<file path="src/rtl/dmem_mmio_bridge_pkg.sv">
`default_nettype none
// ============================================================================
// Module      : dmem_mmio_pkg
// Description : Shared decode constants and enums for the data-memory / MMIO
//               bridge and its UART transmitter.
// Revision    : 1.0 - initial release
// ============================================================================
package dmem_mmio_pkg;

    localparam logic [3:0] DMEM_BASE = 4'h0;
    localparam logic [3:0] MMIO_BASE = 4'h1;

    localparam logic [1:0] OFF_LED    = 2'd0;
    localparam logic [1:0] OFF_CYCLE  = 2'd1;
    localparam logic [1:0] OFF_TXDATA = 2'd2;
    localparam logic [1:0] OFF_STATUS = 2'd3;

    typedef enum logic [1:0] {
        SEL_DMEM     = 2'd0,
        SEL_MMIO     = 2'd1,
        SEL_UNMAPPED = 2'd2
    } sel_e;

    typedef enum logic [1:0] {
        TX_IDLE  = 2'd0,
        TX_START = 2'd1,
        TX_DATA  = 2'd2,
        TX_STOP  = 2'd3
    } tx_state_e;

endpackage
`default_nettype wire

</file>
<file path="src/rtl/dmem_mmio_bridge_uart_tx.sv">
`default_nettype none
// ============================================================================
// Module      : mmio_uart_tx
// Description : Byte FIFO feeding an 8N1 UART serializer.
// Revision    : 1.0 - initial release
// ============================================================================
module mmio_uart_tx
    import dmem_mmio_pkg::*;
#(
    parameter int CLKS_PER_BIT = 868,
    parameter int DEPTH        = 4
) (
    input  logic       clk,
    input  logic       reset,
    input  logic       push_i,
    input  logic [7:0] push_data_i,
    output logic       full_o,
    output logic       empty_o,
    output logic       busy_o,
    output logic       tx_o
);

    localparam int PW = $clog2(DEPTH);
    localparam int CW = PW + 1;
    localparam int BW = $clog2(CLKS_PER_BIT);
    localparam logic [CW-1:0] FULL_CNT = CW'(DEPTH);
    localparam logic [BW-1:0] LAST_CNT = BW'(CLKS_PER_BIT - 1);

    logic [7:0]    mem_q [DEPTH];
    logic [PW-1:0] wr_ptr_q, rd_ptr_q;
    logic [CW-1:0] count_q, count_d;

    tx_state_e     state_q, state_d;
    logic [BW-1:0] bit_cnt_q, bit_cnt_d;
    logic [2:0]    bit_idx_q, bit_idx_d;
    logic [7:0]    shift_q, shift_d;

    logic w_pop, w_push_ok, w_bit_end;

    assign empty_o   = (count_q == '0);
    assign full_o    = (count_q == FULL_CNT);
    assign busy_o    = (state_q != TX_IDLE);
    assign w_pop     = (state_q == TX_IDLE) && !empty_o;
    // A pop in the same cycle frees a slot, so a push into a full FIFO still lands.
    assign w_push_ok = push_i && (!full_o || w_pop);
    assign w_bit_end = (bit_cnt_q == LAST_CNT);

    always_comb begin
        count_d = count_q;
        case ({w_push_ok, w_pop})
            2'b10:   count_d = count_q + CW'(1);
            2'b01:   count_d = count_q - CW'(1);
            default: count_d = count_q;
        endcase
    end

    always_ff @(posedge clk) begin
        if (w_push_ok) begin
            mem_q[wr_ptr_q] <= push_data_i;
        end
    end

    always_ff @(posedge clk or posedge reset) begin
        if (reset) begin
            wr_ptr_q <= '0;
            rd_ptr_q <= '0;
            count_q  <= '0;
        end else begin
            if (w_push_ok) wr_ptr_q <= wr_ptr_q + PW'(1);
            if (w_pop)     rd_ptr_q <= rd_ptr_q + PW'(1);
            count_q <= count_d;
        end
    end

    always_ff @(posedge clk or posedge reset) begin
        if (reset) begin
            state_q   <= TX_IDLE;
            bit_cnt_q <= '0;
            bit_idx_q <= '0;
            shift_q   <= '0;
        end else begin
            state_q   <= state_d;
            bit_cnt_q <= bit_cnt_d;
            bit_idx_q <= bit_idx_d;
            shift_q   <= shift_d;
        end
    end

    always_comb begin
        state_d   = state_q;
        bit_cnt_d = w_bit_end ? '0 : bit_cnt_q + BW'(1);
        bit_idx_d = bit_idx_q;
        shift_d   = shift_q;
        case (state_q)
            TX_IDLE: begin
                bit_cnt_d = '0;
                if (w_pop) begin
                    state_d   = TX_START;
                    shift_d   = mem_q[rd_ptr_q];
                    bit_idx_d = '0;
                end
            end
            TX_START: if (w_bit_end) state_d = TX_DATA;
            TX_DATA: begin
                if (w_bit_end) begin
                    shift_d   = {1'b0, shift_q[7:1]};
                    bit_idx_d = bit_idx_q + 3'd1;
                    if (bit_idx_q == 3'd7) state_d = TX_STOP;
                end
            end
            TX_STOP: if (w_bit_end) state_d = TX_IDLE;
            default: state_d = TX_IDLE;
        endcase
    end

    always_comb begin
        tx_o = 1'b1;
        case (state_q)
            TX_START: tx_o = 1'b0;
            TX_DATA:  tx_o = shift_q[0];
            default:  tx_o = 1'b1;
        endcase
    end

endmodule
`default_nettype wire

</file>
<file path="src/rtl/dmem_mmio_bridge.sv">
`default_nettype none
// ============================================================================
// Module      : dmem_mmio_bridge
// Description : Decodes core memory-stage accesses to data BRAM or MMIO
//               (LED, cycle counter, UART TX) with 1-cycle read latency.
// Revision    : 1.0 - initial release
// ============================================================================
module dmem_mmio_bridge
    import dmem_mmio_pkg::*;
#(
    parameter int DMEM_AW       = 10,
    parameter int CLKS_PER_BIT  = 868,
    parameter int TX_FIFO_DEPTH = 4
) (
    input  logic               clk,
    input  logic               reset,
    input  logic [31:0]        m_addr,
    input  logic               m_we,
    input  logic [31:0]        m_wdata,
    output logic [31:0]        m_rdata,
    output logic [DMEM_AW-1:0] bram_addr,
    output logic               bram_we,
    output logic [31:0]        bram_wdata,
    input  logic [31:0]        bram_rdata,
    output logic [7:0]         led,
    output logic               uart_tx
);

    sel_e        w_sel, sel_q;
    logic [1:0]  w_off;
    logic [7:0]  led_q, led_d;
    logic [31:0] cycle_q, cycle_d;
    logic        tx_ovf_q, tx_ovf_d, bus_err_q, bus_err_d;
    logic [31:0] mmio_rdata_q, mmio_rdata_d;
    logic        w_mmio_we, w_tx_push, w_tx_pop, w_stat_clr;
    logic        w_full, w_empty, w_busy;
    logic [31:0] w_status;
    logic        w_unused;

    always_comb begin
        w_sel = SEL_UNMAPPED;
        if (m_addr[31:28] == DMEM_BASE)      w_sel = SEL_DMEM;
        else if (m_addr[31:28] == MMIO_BASE) w_sel = SEL_MMIO;
    end

    assign w_off      = m_addr[3:2];
    assign w_unused   = ^{m_addr[1:0], m_addr[27:DMEM_AW+2]};
    assign bram_addr  = m_addr[DMEM_AW+1:2];
    assign bram_we    = m_we && (w_sel == SEL_DMEM);
    assign bram_wdata = m_wdata;

    assign w_mmio_we  = m_we && (w_sel == SEL_MMIO);
    assign w_tx_push  = w_mmio_we && (w_off == OFF_TXDATA);
    assign w_stat_clr = w_mmio_we && (w_off == OFF_STATUS);
    // Mirrors the transmitter's pop condition so overflow is flagged only for truly dropped bytes.
    assign w_tx_pop   = !w_busy && !w_empty;
    assign w_status   = {27'b0, bus_err_q, tx_ovf_q, w_empty, w_full, w_busy};
    assign cycle_d    = cycle_q + 32'd1;

    always_comb begin
        led_d     = led_q;
        tx_ovf_d  = tx_ovf_q;
        bus_err_d = bus_err_q;
        if (w_mmio_we && (w_off == OFF_LED)) led_d = m_wdata[7:0];
        if (w_stat_clr) begin
            tx_ovf_d  = 1'b0;
            bus_err_d = 1'b0;
        end
        if (w_tx_push && w_full && !w_tx_pop)  tx_ovf_d  = 1'b1;
        if (m_we && (w_sel == SEL_UNMAPPED))   bus_err_d = 1'b1;
    end

    always_comb begin
        mmio_rdata_d = '0;
        if (w_sel == SEL_MMIO) begin
            case (w_off)
                OFF_LED:    mmio_rdata_d = {24'b0, led_q};
                OFF_CYCLE:  mmio_rdata_d = cycle_q;
                OFF_STATUS: mmio_rdata_d = w_status;
                default:    mmio_rdata_d = '0;
            endcase
        end
    end

    always_ff @(posedge clk or posedge reset) begin
        if (reset) begin
            led_q        <= '0;
            cycle_q      <= '0;
            tx_ovf_q     <= 1'b0;
            bus_err_q    <= 1'b0;
            sel_q        <= SEL_MMIO;
            mmio_rdata_q <= '0;
        end else begin
            led_q        <= led_d;
            cycle_q      <= cycle_d;
            tx_ovf_q     <= tx_ovf_d;
            bus_err_q    <= bus_err_d;
            sel_q        <= w_sel;
            mmio_rdata_q <= mmio_rdata_d;
        end
    end

    assign m_rdata = (sel_q == SEL_DMEM) ? bram_rdata : mmio_rdata_q;
    assign led     = led_q;

    mmio_uart_tx #(
        .CLKS_PER_BIT (CLKS_PER_BIT),
        .DEPTH        (TX_FIFO_DEPTH)
    ) u_uart_tx (
        .clk         (clk),
        .reset       (reset),
        .push_i      (w_tx_push),
        .push_data_i (m_wdata[7:0]),
        .full_o      (w_full),
        .empty_o     (w_empty),
        .busy_o      (w_busy),
        .tx_o        (uart_tx)
    );

endmodule
`default_nettype wire

</file>
<file path="config.mk">
export PLATFORM = ihp-sg13g2
export DESIGN_NAME = dmem_mmio_bridge
export DESIGN_NICKNAME = d
export VERILOG_FILES = /design/src/rtl/dmem_mmio_bridge_pkg.sv /design/src/rtl/dmem_mmio_bridge_uart_tx.sv /design/src/rtl/dmem_mmio_bridge.sv
export SDC_FILE = /design/constraint.sdc
export NUM_CORES = 1
export LEC_CHECK = 0
export BUFFER_PORTS_ARGS = -buffer_cell sg13g2_buf_2
export CAP_MARGIN = 10
export CELL_PAD_IN_SITES_DETAIL_PLACEMENT = 1
export CELL_PAD_IN_SITES_GLOBAL_PLACEMENT = 1
export CORE_MARGIN = 20
export CORE_UTILIZATION = 48
export CTS_BUF_LIST = sg13g2_buf_4
export CTS_CLUSTER_SIZE = 4
export DETAILED_ROUTE_END_ITERATION = 8
export GPL_TIMING_DRIVEN = 0
export MAX_ROUTING_LAYER = Metal4
export PLACE_DENSITY = 0.91
export SYNTH_ARGS = -nofsm -noshare
export SYNTH_HDL_FRONTEND = slang
export SYNTH_SLANG_ARGS = --single-unit
</file>
<file path="constraint.sdc">
create_clock -name clk -period 4.49 [get_ports clk]
set_input_delay 0.449 -clock clk [delete_from_list [all_inputs] [get_ports clk]]
set_output_delay 0.449 -clock clk [all_outputs]
set_load 0.005 [all_outputs]
</file>
==> results of run 1 <==
-- synth_stat cells, drive strengths merged --
master	number
tiehi	1
dfrbpq	138
and2	32
o21ai	11
nand3	24
nand2	18
and3	4
a221oi	8
inv	25
xor2	14
mux4	1
or4	1
or2	4
nor2b	2
nand3b	1
a22oi	8
mux2	93
nand4	18
nor2	36
nor4	8
buf	80
and4	2
a21oi	9
nor3	19
a21o	3
xnor2	32
nand2b	10
-- cell usage in the layout (no fill, tap or decap), types with 8 or more instances in the layout --
cell	instances
tiehi	32
buf_4	54
xnor2_1	32
a221oi_1	8
nand2_1	18
xor2_1	14
buf_2	146
mux2_1	93
nor2_1	36
nor3_1	16
a22oi_1	8
o21ai_1	11
nand3_1	24
and2_1	32
nand2b_1	10
a21oi_1	9
nand4_1	18
inv_1	34
dfrbpq_1	138
buf_1	90
-- per-layer routing --
layer | vias up | share of wire
Metal1 | 2603 | -
Metal2 | 2458 | 0.57
Metal3 | 66 | 0.42
Metal4 | 0 | 0.013
Metal5 | - | 0
-- cell families (layout without fill, tap and decap cells) --
family,count (synthesis),count (layout),synth area share
AND/OR/NAND/NOR,179,179,0.137
multiplexers,94,94,0.143
flip-flops,138,138,0.559
AO/OA/AOI/OAI,39,39,0.0350
buffers and inverters,105,329,0.0704
XOR/XNOR,46,46,0.0552
other,1,32,0.000601
-- state kept, by name, summed over array words and instances, names as in the netlist, 2 cells and up --
name                 count
cycle_q                 32
led                      8
mmio_rdata_q            32
sel_q                    2
u_uart_tx.bit_cnt_q     10
u_uart_tx.bit_idx_q      3
u_uart_tx.count_q        3
u_uart_tx.mem_q         32
u_uart_tx.rd_ptr_q       2
u_uart_tx.shift_q        8
u_uart_tx.state_q        2
u_uart_tx.wr_ptr_q       2
-- power groups by stage --
stage / Sequential, mW / Clock (mW) / Combinational [mW]
2_1_floorplan: 1.78 / 0 / 0.103
3_3_place_gp: 1.79 / 0 / 0.163
3_5_place_dp: 1.79 / 0 / 0.179
4_1_cts: 1.77 / 0.738 / 0.181
5_1_grt: 1.78 / 0.797 / 0.199
6_report: 1.77 / 0.734 / 0.180
-- layout make-up --
class | count | area share
tie cells | 32 | 0.0160
plain buffers | 80 | 0.0489
clock inverters | 10 | 0.00375
multi-input cells | 358 | 0.308
clock buffers | 49 | 0.0490
repair buffers | 165 | 0.0989
flip-flops and latches | 138 | 0.466
inverters | 25 | 0.00975
-- final timing paths --
| kind | start | endpoint | cells past startpoint |
|---|---|---|---|
| max | sel_q[1] | m_rdata[5] | 6 |
| min | cycle_q[31] | mmio_rdata_q[31] | 1 |
| max reg2reg | u_uart_tx.state_q[0] | u_uart_tx.shift_q[4] | 9 |
| min reg2reg | cycle_q[31] | mmio_rdata_q[31] | 1 |
| max in group asynchronous | reset | mmio_rdata_q[6] | 6 |
| min in group asynchronous | reset | u_uart_tx.shift_q[5] | 4 |
-- stage by stage --
step                hold WS, ps  instances
floorplan                   259        633
global placement            269        764
detailed placement          273        798
CTS                         283        857
global route                269        857
finish                      285        857
==> flow_summary_export.csv, run 1 <==
group,metric,value,unit
critical_path,path_delay_family,"buffers and inverters",
sta,setup_viol,0,
grt,busiest_layer,"Metal2",
clocking,cts_max_level,5,
floorplanning,rows,41,
final_layout,areaGrowthSynthToFinish,20.1,%
critical_path,critical_path_required,4040,ps
power,netSwitchingFraction,0.170,
grt,use_metal2,0.254,
outcome,status,"finished, violations left",
detailed_routing,drt_iter0_drc,213,
power,power.density,185,nW/um^2
detailed_routing,first_pass_iters,4,
clocking,insertion_delay,390,ps
grt,grt_pass1_vias,5533,
clocking,tritoncts,"built",
final_layout,multiInputGateArea,4470,um^2
clocking,hold_buffers,0,
grt,grt_pass1_wl,42600,um
sta,relSlewSlack,0.824,
power,leakagePower,618,nW
clocking,clock_path_buffers,3,
sta,tns,0,ps
power,p_int,2.23,mW
hold_path,min_path_type,"register to register",
grt,use_metal4,0.000340,
critical_path,cpMaxStageDelayCell,"buf_1",
clocking,clock_sinks,138,
power,power,2.69,mW
placed_design,gp_congestion,0.825,
detailed_routing,drt-metal2-wl,15900,um
logic_synthesis,netlist_area,12100,um^2
sta,hold_violations,0,
floorplanning,die_h,199,um
sta,slew_viol_final,0,
grt,antenna_found_initial,0,
clocking,cts-root-buf,"buf_4",
detailed_routing,drc_errors,0,
placed_design,dp_hpwl,21700,um
grt,gr-usage-metal3,0.138,
critical_path,path_cells,"nand2b_1, buf_1, buf_1, buf_1, mux2_1, buf_2",
final_layout,final_layout_size_suffix_gt1_frac,0.245,
final_layout,fin_nets,948,
sta,drv_fanout,1,
clocking,path_clk_slew,40,ps
sta,grt_setup_unrepaired,"no",
logic_synthesis,yosysTopAreaCellShare,0.559,
critical_path,end_kind,"output pin",
power,share_seq_of_total_power,0.660,
sta,skew,15.7,ps
detailed_routing,metal4_wirelength,372,um
floorplanning,num_io_pins,183,
floorplanning,n_tap_cell,0,
floorplanning,initial_utilization,0.492,
grt,grt.total_usage,0.132,
critical_path,crit_buf_inv,4,
critical_path,r2r_slack,2870,ps
floorplanning,die_x,199,um
power,power.share.clock,0.273,
logic_synthesis,syn-instance-count,602,
sta,timing.final.ws_setup,2550,ps
final_layout,fillers,1582,
logic_synthesis,seq_area_frac_synth,0.559,
grt,grt_max_degree,17,
logic_synthesis,ys_ff_latch,138,
floorplanning,die_area,39500,um^2
final_layout,fin_area,14500,um^2
detailed_routing,ant_nets,0,
placed_design,placed_area,13700,um^2
critical_path,crit_arrival,1500,ps
final_layout,antenna-diode-count,0,
detailed_routing,wl_per_cell,32.6,um
placed_design,io_buffers,131,
logic_synthesis,avgSynthCellArea,20.1,um^2
final_layout,final_util,0.591,
final_layout,register_area,6760,um^2
sta,final.period_utilization,0.433,
critical_path,path_class,"register to output pin",
sta,fmax,514,MHz
clocking,cts_buffers,49,
sta,period_minus_slack,1940,ps
critical_path,crit_path_max_fanout,8,
sta,tightest_slew,441,ps
clocking,cts_resized,0,
placed_design,post-place-ws,2800,ps
logic_synthesis,ys_top_cells_by_area,"dfrbpq_1 56%, mux2_1 14%, xnor2_1 3.8%",
detailed_routing,metal3_length,11700,um
critical_path,cpMostUsedCell,"buf_1",
logic_synthesis,yosys_warnings,1,
detailed_routing,via_per_inst,5.98,
critical_path,max_stage_delay,260,ps
detailed_routing,num_vias,5127,
clocking,post-cts-setup-buffers,0,
floorplanning,fp.coreArea,24500,um^2
critical_path,startpoint_type,"register",
detailed_routing,drt-total-wl,28000,um
power,p_comb_frac,0.067,
job,cap_violations,0,
power,peakVddDrop,0.993,mV
grt,grt.overflow.total,0,
power,p_sw,0.455,mW
outcome,violations,"fanout limit",
logic_synthesis,synthDistinctLibCells,33,
logic_synthesis,synth_top_cell_by_area,"dfrbpq_1",
Power figures use the tool's default switching activity.
==> run 2, diff against run 1 <==
Settings changed: CORE_UTILIZATION 48 to 44, PLACE_DENSITY 0.91 to 0.85.
Clock period 4.49 ns to 2 ns, I/O delays scaled along.
==> flow_summary_export.csv, run 2 (synthesis results as in run 1) <==
group,metric,value,unit
sta,tightest_slew,404,ps
sta,final.period_utilization,0.857,
floorplanning,die_x,206,um
floorplanning,n_tap_cell,0,
final_layout,final_layout_size_suffix_gt1_frac,0.245,
outcome,violations,"fanout limit",
power,power.density,414,nW/um^2
placed_design,gp_congestion,0.865,
floorplanning,num_io_pins,183,
clocking,cts_buffers,49,
sta,grt_setup_unrepaired,"no",
detailed_routing,via_per_inst,5.89,
critical_path,path_class,"primary input to register",
floorplanning,initial_utilization,0.450,
grt,grt_pass1_wl,40700,um
clocking,clock_sinks,138,
sta,hold_violations,0,
power,leakagePower,765,nW
grt,antenna_found_initial,0,
power,peakVddDrop,5.13,mV
final_layout,fin_area,14600,um^2
final_layout,top_regs,"cycle_q x32, mmio_rdata_q x32, u_uart_tx.mem_q x32",
floorplanning,fp.coreArea,26800,um^2
sta,tns,0,ps
critical_path,crit_arrival,1980,ps
sta,skew,13.8,ps
placed_design,dp_hpwl,21500,um
sta,relSlewSlack,0.839,
detailed_routing,num_vias,5062,
final_layout,layout_commonest_cell,"buf_2",
grt,grt.total_usage,0.118,
detailed_routing,drt-total-wl,27300,um
critical_path,critical_path_required,2270,ps
floorplanning,die_area,42300,um^2
outcome,status,"finished, violations left",
detailed_routing,drt-metal2-wl,15000,um
grt,grt.overflow.total,0,
sta,period_minus_slack,1710,ps
final_layout,areaGrowthSynthToFinish,20.4,%
grt,grt_pass1_vias,5481,
detailed_routing,metal3_length,11800,um
clocking,cts-root-buf,"buf_4",
hold_path,min_path_type,"primary input to register",
clocking,tritoncts,"built",
critical_path,end_kind,"register",
detailed_routing,ant_nets,0,
grt,grt_max_degree,17,
sta,slew_viol_final,0,
clocking,cts_max_level,5,
placed_design,io_buffers,131,
critical_path,crit_path_max_fanout,8,
detailed_routing,drt_iter0_drc,179,
detailed_routing,drc_errors,0,
final_layout,fin_nets,951,
sta,fmax,583,MHz
critical_path,startpoint_type,"primary input",
placed_design,placed_area,13800,um^2
detailed_routing,first_pass_iters,4,
power,power,6.02,mW
job,cap_violations,0,
sta,setup_viol,0,
floorplanning,rows,43,
final_layout,antenna-diode-count,0,
detailed_routing,metal4_wirelength,469,um
sta,drv_fanout,1,
final_layout,final_cell_mix,"146 x buf_2, 138 x dfrbpq_1, 93 x mux2_1, 91 x buf_1, 54 x buf_4",
clocking,insertion_delay,390,ps
clocking,clock_path_buffers,3,
detailed_routing,wl_per_cell,31.7,um
clocking,path_clk_slew,40,ps
floorplanning,die_h,206,um
[run 2: path summary, 6_finish.rpt]
path	start	endpoint	slack [ps]	cells after the start
min reg2reg	cycle_q[31]	cycle_q[31]	280	1
max in group asynchronous	reset	cycle_q[25]	1040	6
min in group asynchronous	reset	u_uart_tx.count_q[2]	380	4
max reg2reg	u_uart_tx.state_q[0]	u_uart_tx.shift_q[3]	410	9
min	m_wdata[0]	u_uart_tx.mem_q[0][0]	50	2
max	m_addr[29]	u_uart_tx.mem_q[1][5]	290	9
[run 2: stage by stage]
| stage | setup WS, ps | util | cells | hold slack [ps] |
|---|---|---|---|---|
| 3_3_place_gp | 269 | 0.503 | 764 | 270 |
| 3_5_place_dp | 431 | 0.513 | 799 | 275 |
| 5_1_grt | 143 | 0.542 | 860 | 16.6 |
| 2_1_floorplan | 664 | - | 633 | 259 |
| 6_report | 286 | 0.542 | 860 | 53.1 |
| 4_1_cts | 244 | 0.541 | 858 | 20.0 |
[run 2: cell type report]
class	count	area, um^2
Clock buffer	49	711
Multi-Input combinational cell	358	4470
Timing Repair Buffer	168	1480
Clock inverter	10	54.4
Tie cell	32	232
Inverter	25	143
Fill cell	1750	12300
Sequential cell	138	6760
Buffer	80	709
[run 2: worst max-delay path, cell delays in order]
cell	delay, ps
dlygate4sd3_1	360
buf_2	80
nor3_2	130
dlygate4sd3_1	450
inv_4	50
nor2_1	180
and4_1	240
buf_8	110
mux2_1	170
[run 2: routing by layer]
layer | GRT usage | vias to the layer above | part of all wire
Metal5 | - | - | 0
Metal4 | 0.000850 | 0 | 0.017
Metal3 | 0.130 | 70 | 0.43
Metal2 | 0.222 | 2388 | 0.55
Metal1 | - | 2604 | -
[run 2: where the power goes]
part | switching [mW] | total [mW] | internal (mW)
clock network | 0.734 | 1.64 | 0.908
logic | 0.199 | 0.406 | 0.206
registers | 0.0833 | 3.98 | 3.89
[run 2: repair_timing]
item / CTS / global route
hold buffers: 0 / 2
hold endpoints to repair: 0 / 1
setup buffers: 0 / 0
resized for setup: 0 / 0
==> run 3, diff against run 2 <==
Settings changed: RECOVER_POWER set to 25.
==> flow_summary_export.csv, run 3 (synthesis results as in run 1) <==
group,metric,value,unit
grt,grt_pass1_wl,40700,um
critical_path,reg2regPathDepth,9,
sta,grt_setup_unrepaired,"no",
floorplanning,die_x,206,um
grt,grt_max_degree,17,
detailed_routing,drc_errors,0,
sta,relSlewSlack,0.839,
final_layout,register_area,6760,um^2
critical_path,worstSetupEndpoint,"u_uart_tx.mem_q[1][5]",
power,leakagePower,764,nW
final_layout,multiInputGateArea,4470,um^2
critical_path,r2r_slack,400,ps
sta,timing.final.ws_setup,286,ps
sta,period_minus_slack,1710,ps
grt,grt_pass1_vias,5481,
outcome,status,"finished, violations left",
floorplanning,num_io_pins,183,
placed_design,gp_congestion,0.865,
detailed_routing,drt_iter0_drc,188,
critical_path,r2r-start,"u_uart_tx.state_q[0]",
final_layout,top_regs,"cycle_q x32, mmio_rdata_q x32, u_uart_tx.mem_q x32",
job,cap_violations,0,
clocking,post-cts-setup-buffers,0,
detailed_routing,ant_nets,0,
floorplanning,rows,43,
hold_path,min_path_type,"primary input to register",
hold_path,whs_path_depth,3,
final_layout,areaGrowthSynthToFinish,19.8,%
critical_path,end_kind,"register",
final_layout,final_layout_size_suffix_gt1_frac,0.201,
grt,grt.overflow.total,0,
floorplanning,die_h,206,um
critical_path,crit_arrival,1980,ps
critical_path,path_class,"primary input to register",
final_layout,fillers,1769,
clocking,clock_path_buffers,3,
final_layout,final_cell_mix,"138 x dfrbpq_1, 128 x buf_1, 110 x buf_2, 93 x mux2_1, 53 x buf_4",
placed_design,post-place-ws,431,ps
sta,slew_viol_final,0,
final_layout,layout_commonest_cell,"dfrbpq_1",
sta,tightest_slew,404,ps
floorplanning,fp.coreArea,26800,um^2
critical_path,reg2reg_to,"u_uart_tx.shift_q[3]",
detailed_routing,maxUsedRoutingLayer,"Metal4",
sta,fmax,584,MHz
critical_path,crit_start,"m_addr[29]",
sta,setup_viol,0,
sta,drv_fanout,1,
detailed_routing,wl_per_cell,31.7,um
final_layout,fin_nets,951,
floorplanning,initial_utilization,0.450,
detailed_routing,first_pass_iters,4,
detailed_routing,num_vias,5065,
sta,tns,0,ps
outcome,violations,"fanout limit",
detailed_routing,metal4_wirelength,478,um
grt,grt.total_usage,0.118,
detailed_routing,via_per_inst,5.89,
clocking,cts_max_level,5,
clocking,path_clk_slew,40,ps
detailed_routing,drt-total-wl,27300,um
clocking,cts-root-buf,"buf_4",
clocking,insertion_delay,390,ps
critical_path,crit_path_max_fanout,8,
power,power.density,416,nW/um^2
final_layout,antenna-diode-count,0,
detailed_routing,metal3_length,11800,um
clocking,cts_buffers,49,
sta,final.period_utilization,0.857,
critical_path,critical_path_required,2270,ps
critical_path,startpoint_type,"primary input",
grt,antenna_found_initial,0,
clocking,clock_sinks,138,
sta,skew,13.8,ps
clocking,tritoncts,"built",
placed_design,dp_hpwl,21500,um
sta,hold_violations,0,
power,peakVddDrop,5.13,mV
detailed_routing,drt-metal2-wl,15000,um
placed_design,io_buffers,131,
floorplanning,die_area,42300,um^2
floorplanning,n_tap_cell,0,
## run 3: cell types whose count changed in the layout (fill, tap and decap cells not counted)
cell,delta
buf_1,+37
buf_2,-36
buf_4,-1
inv_1,+1
inv_2,-1
## run 3: power by group
| group | switching (mW) | internal [mW] |
|---|---|---|
| Clock | 0.734 | 0.908 |
| Combinational | 0.198 | 0.199 |
| Sequential | 0.0833 | 3.89 |
| Total | 1.02 | 5.00 |
## run 3: routing by layer
metal   vias up  global-route usage
Metal5        -                   -
Metal4        0            0.000850
Metal3       70               0.130
Metal2     2391               0.222
Metal1     2604                   -
## run 3: what timing repair did
action	4_1_cts	5_1_grt
hold buffers	0	2
hold endpoints to repair	0	1
resized for setup	0	0
## run 3: layout make-up
| type | instances | area share |
|---|---|---|
| Multi-Input combinational cell | 358 | 0.309 |
| Tie cell | 32 | 0.0160 |
| Clock buffer | 49 | 0.0491 |
| Clock inverter | 10 | 0.00376 |
| Timing Repair Buffer | 168 | 0.0974 |
| Sequential cell | 138 | 0.467 |
| Buffer | 80 | 0.0485 |
| Inverter | 25 | 0.00977 |
## run 3: per-stage QoR
stage          cells  instance area (um^2)  hold WS (ps)  total power [mW]  utilization
2_1_floorplan    633                 12300           259              4.22            -
3_3_place_gp     764                 13500           270              4.38        0.503
3_5_place_dp     799                 13800           275              4.42        0.513
4_1_cts          858                 14500          20.0              6.04        0.541
5_1_grt          860                 14500          16.6              6.22        0.539
6_report         860                 14500          56.8              6.02        0.539
## run 3: worst min path at each step
stage | end | startpoint
floorplan | cycle_q[31] | cycle_q[31]
global placement | cycle_q[31] | cycle_q[31]
detailed placement | cycle_q[31] | cycle_q[31]
CTS | sel_q[1] | m_addr[29]
global route | led[7] | m_wdata[7]
finish | bus_err_q | m_we
## run 3: worst max-delay path, cell delays in order
cell and delay, ps:
dlygate4sd3_1 360, buf_2 80, nor3_2 130, dlygate4sd3_1 450, inv_4 50, nor2_1 180
and4_1 240, buf_8 110, mux2_1 170
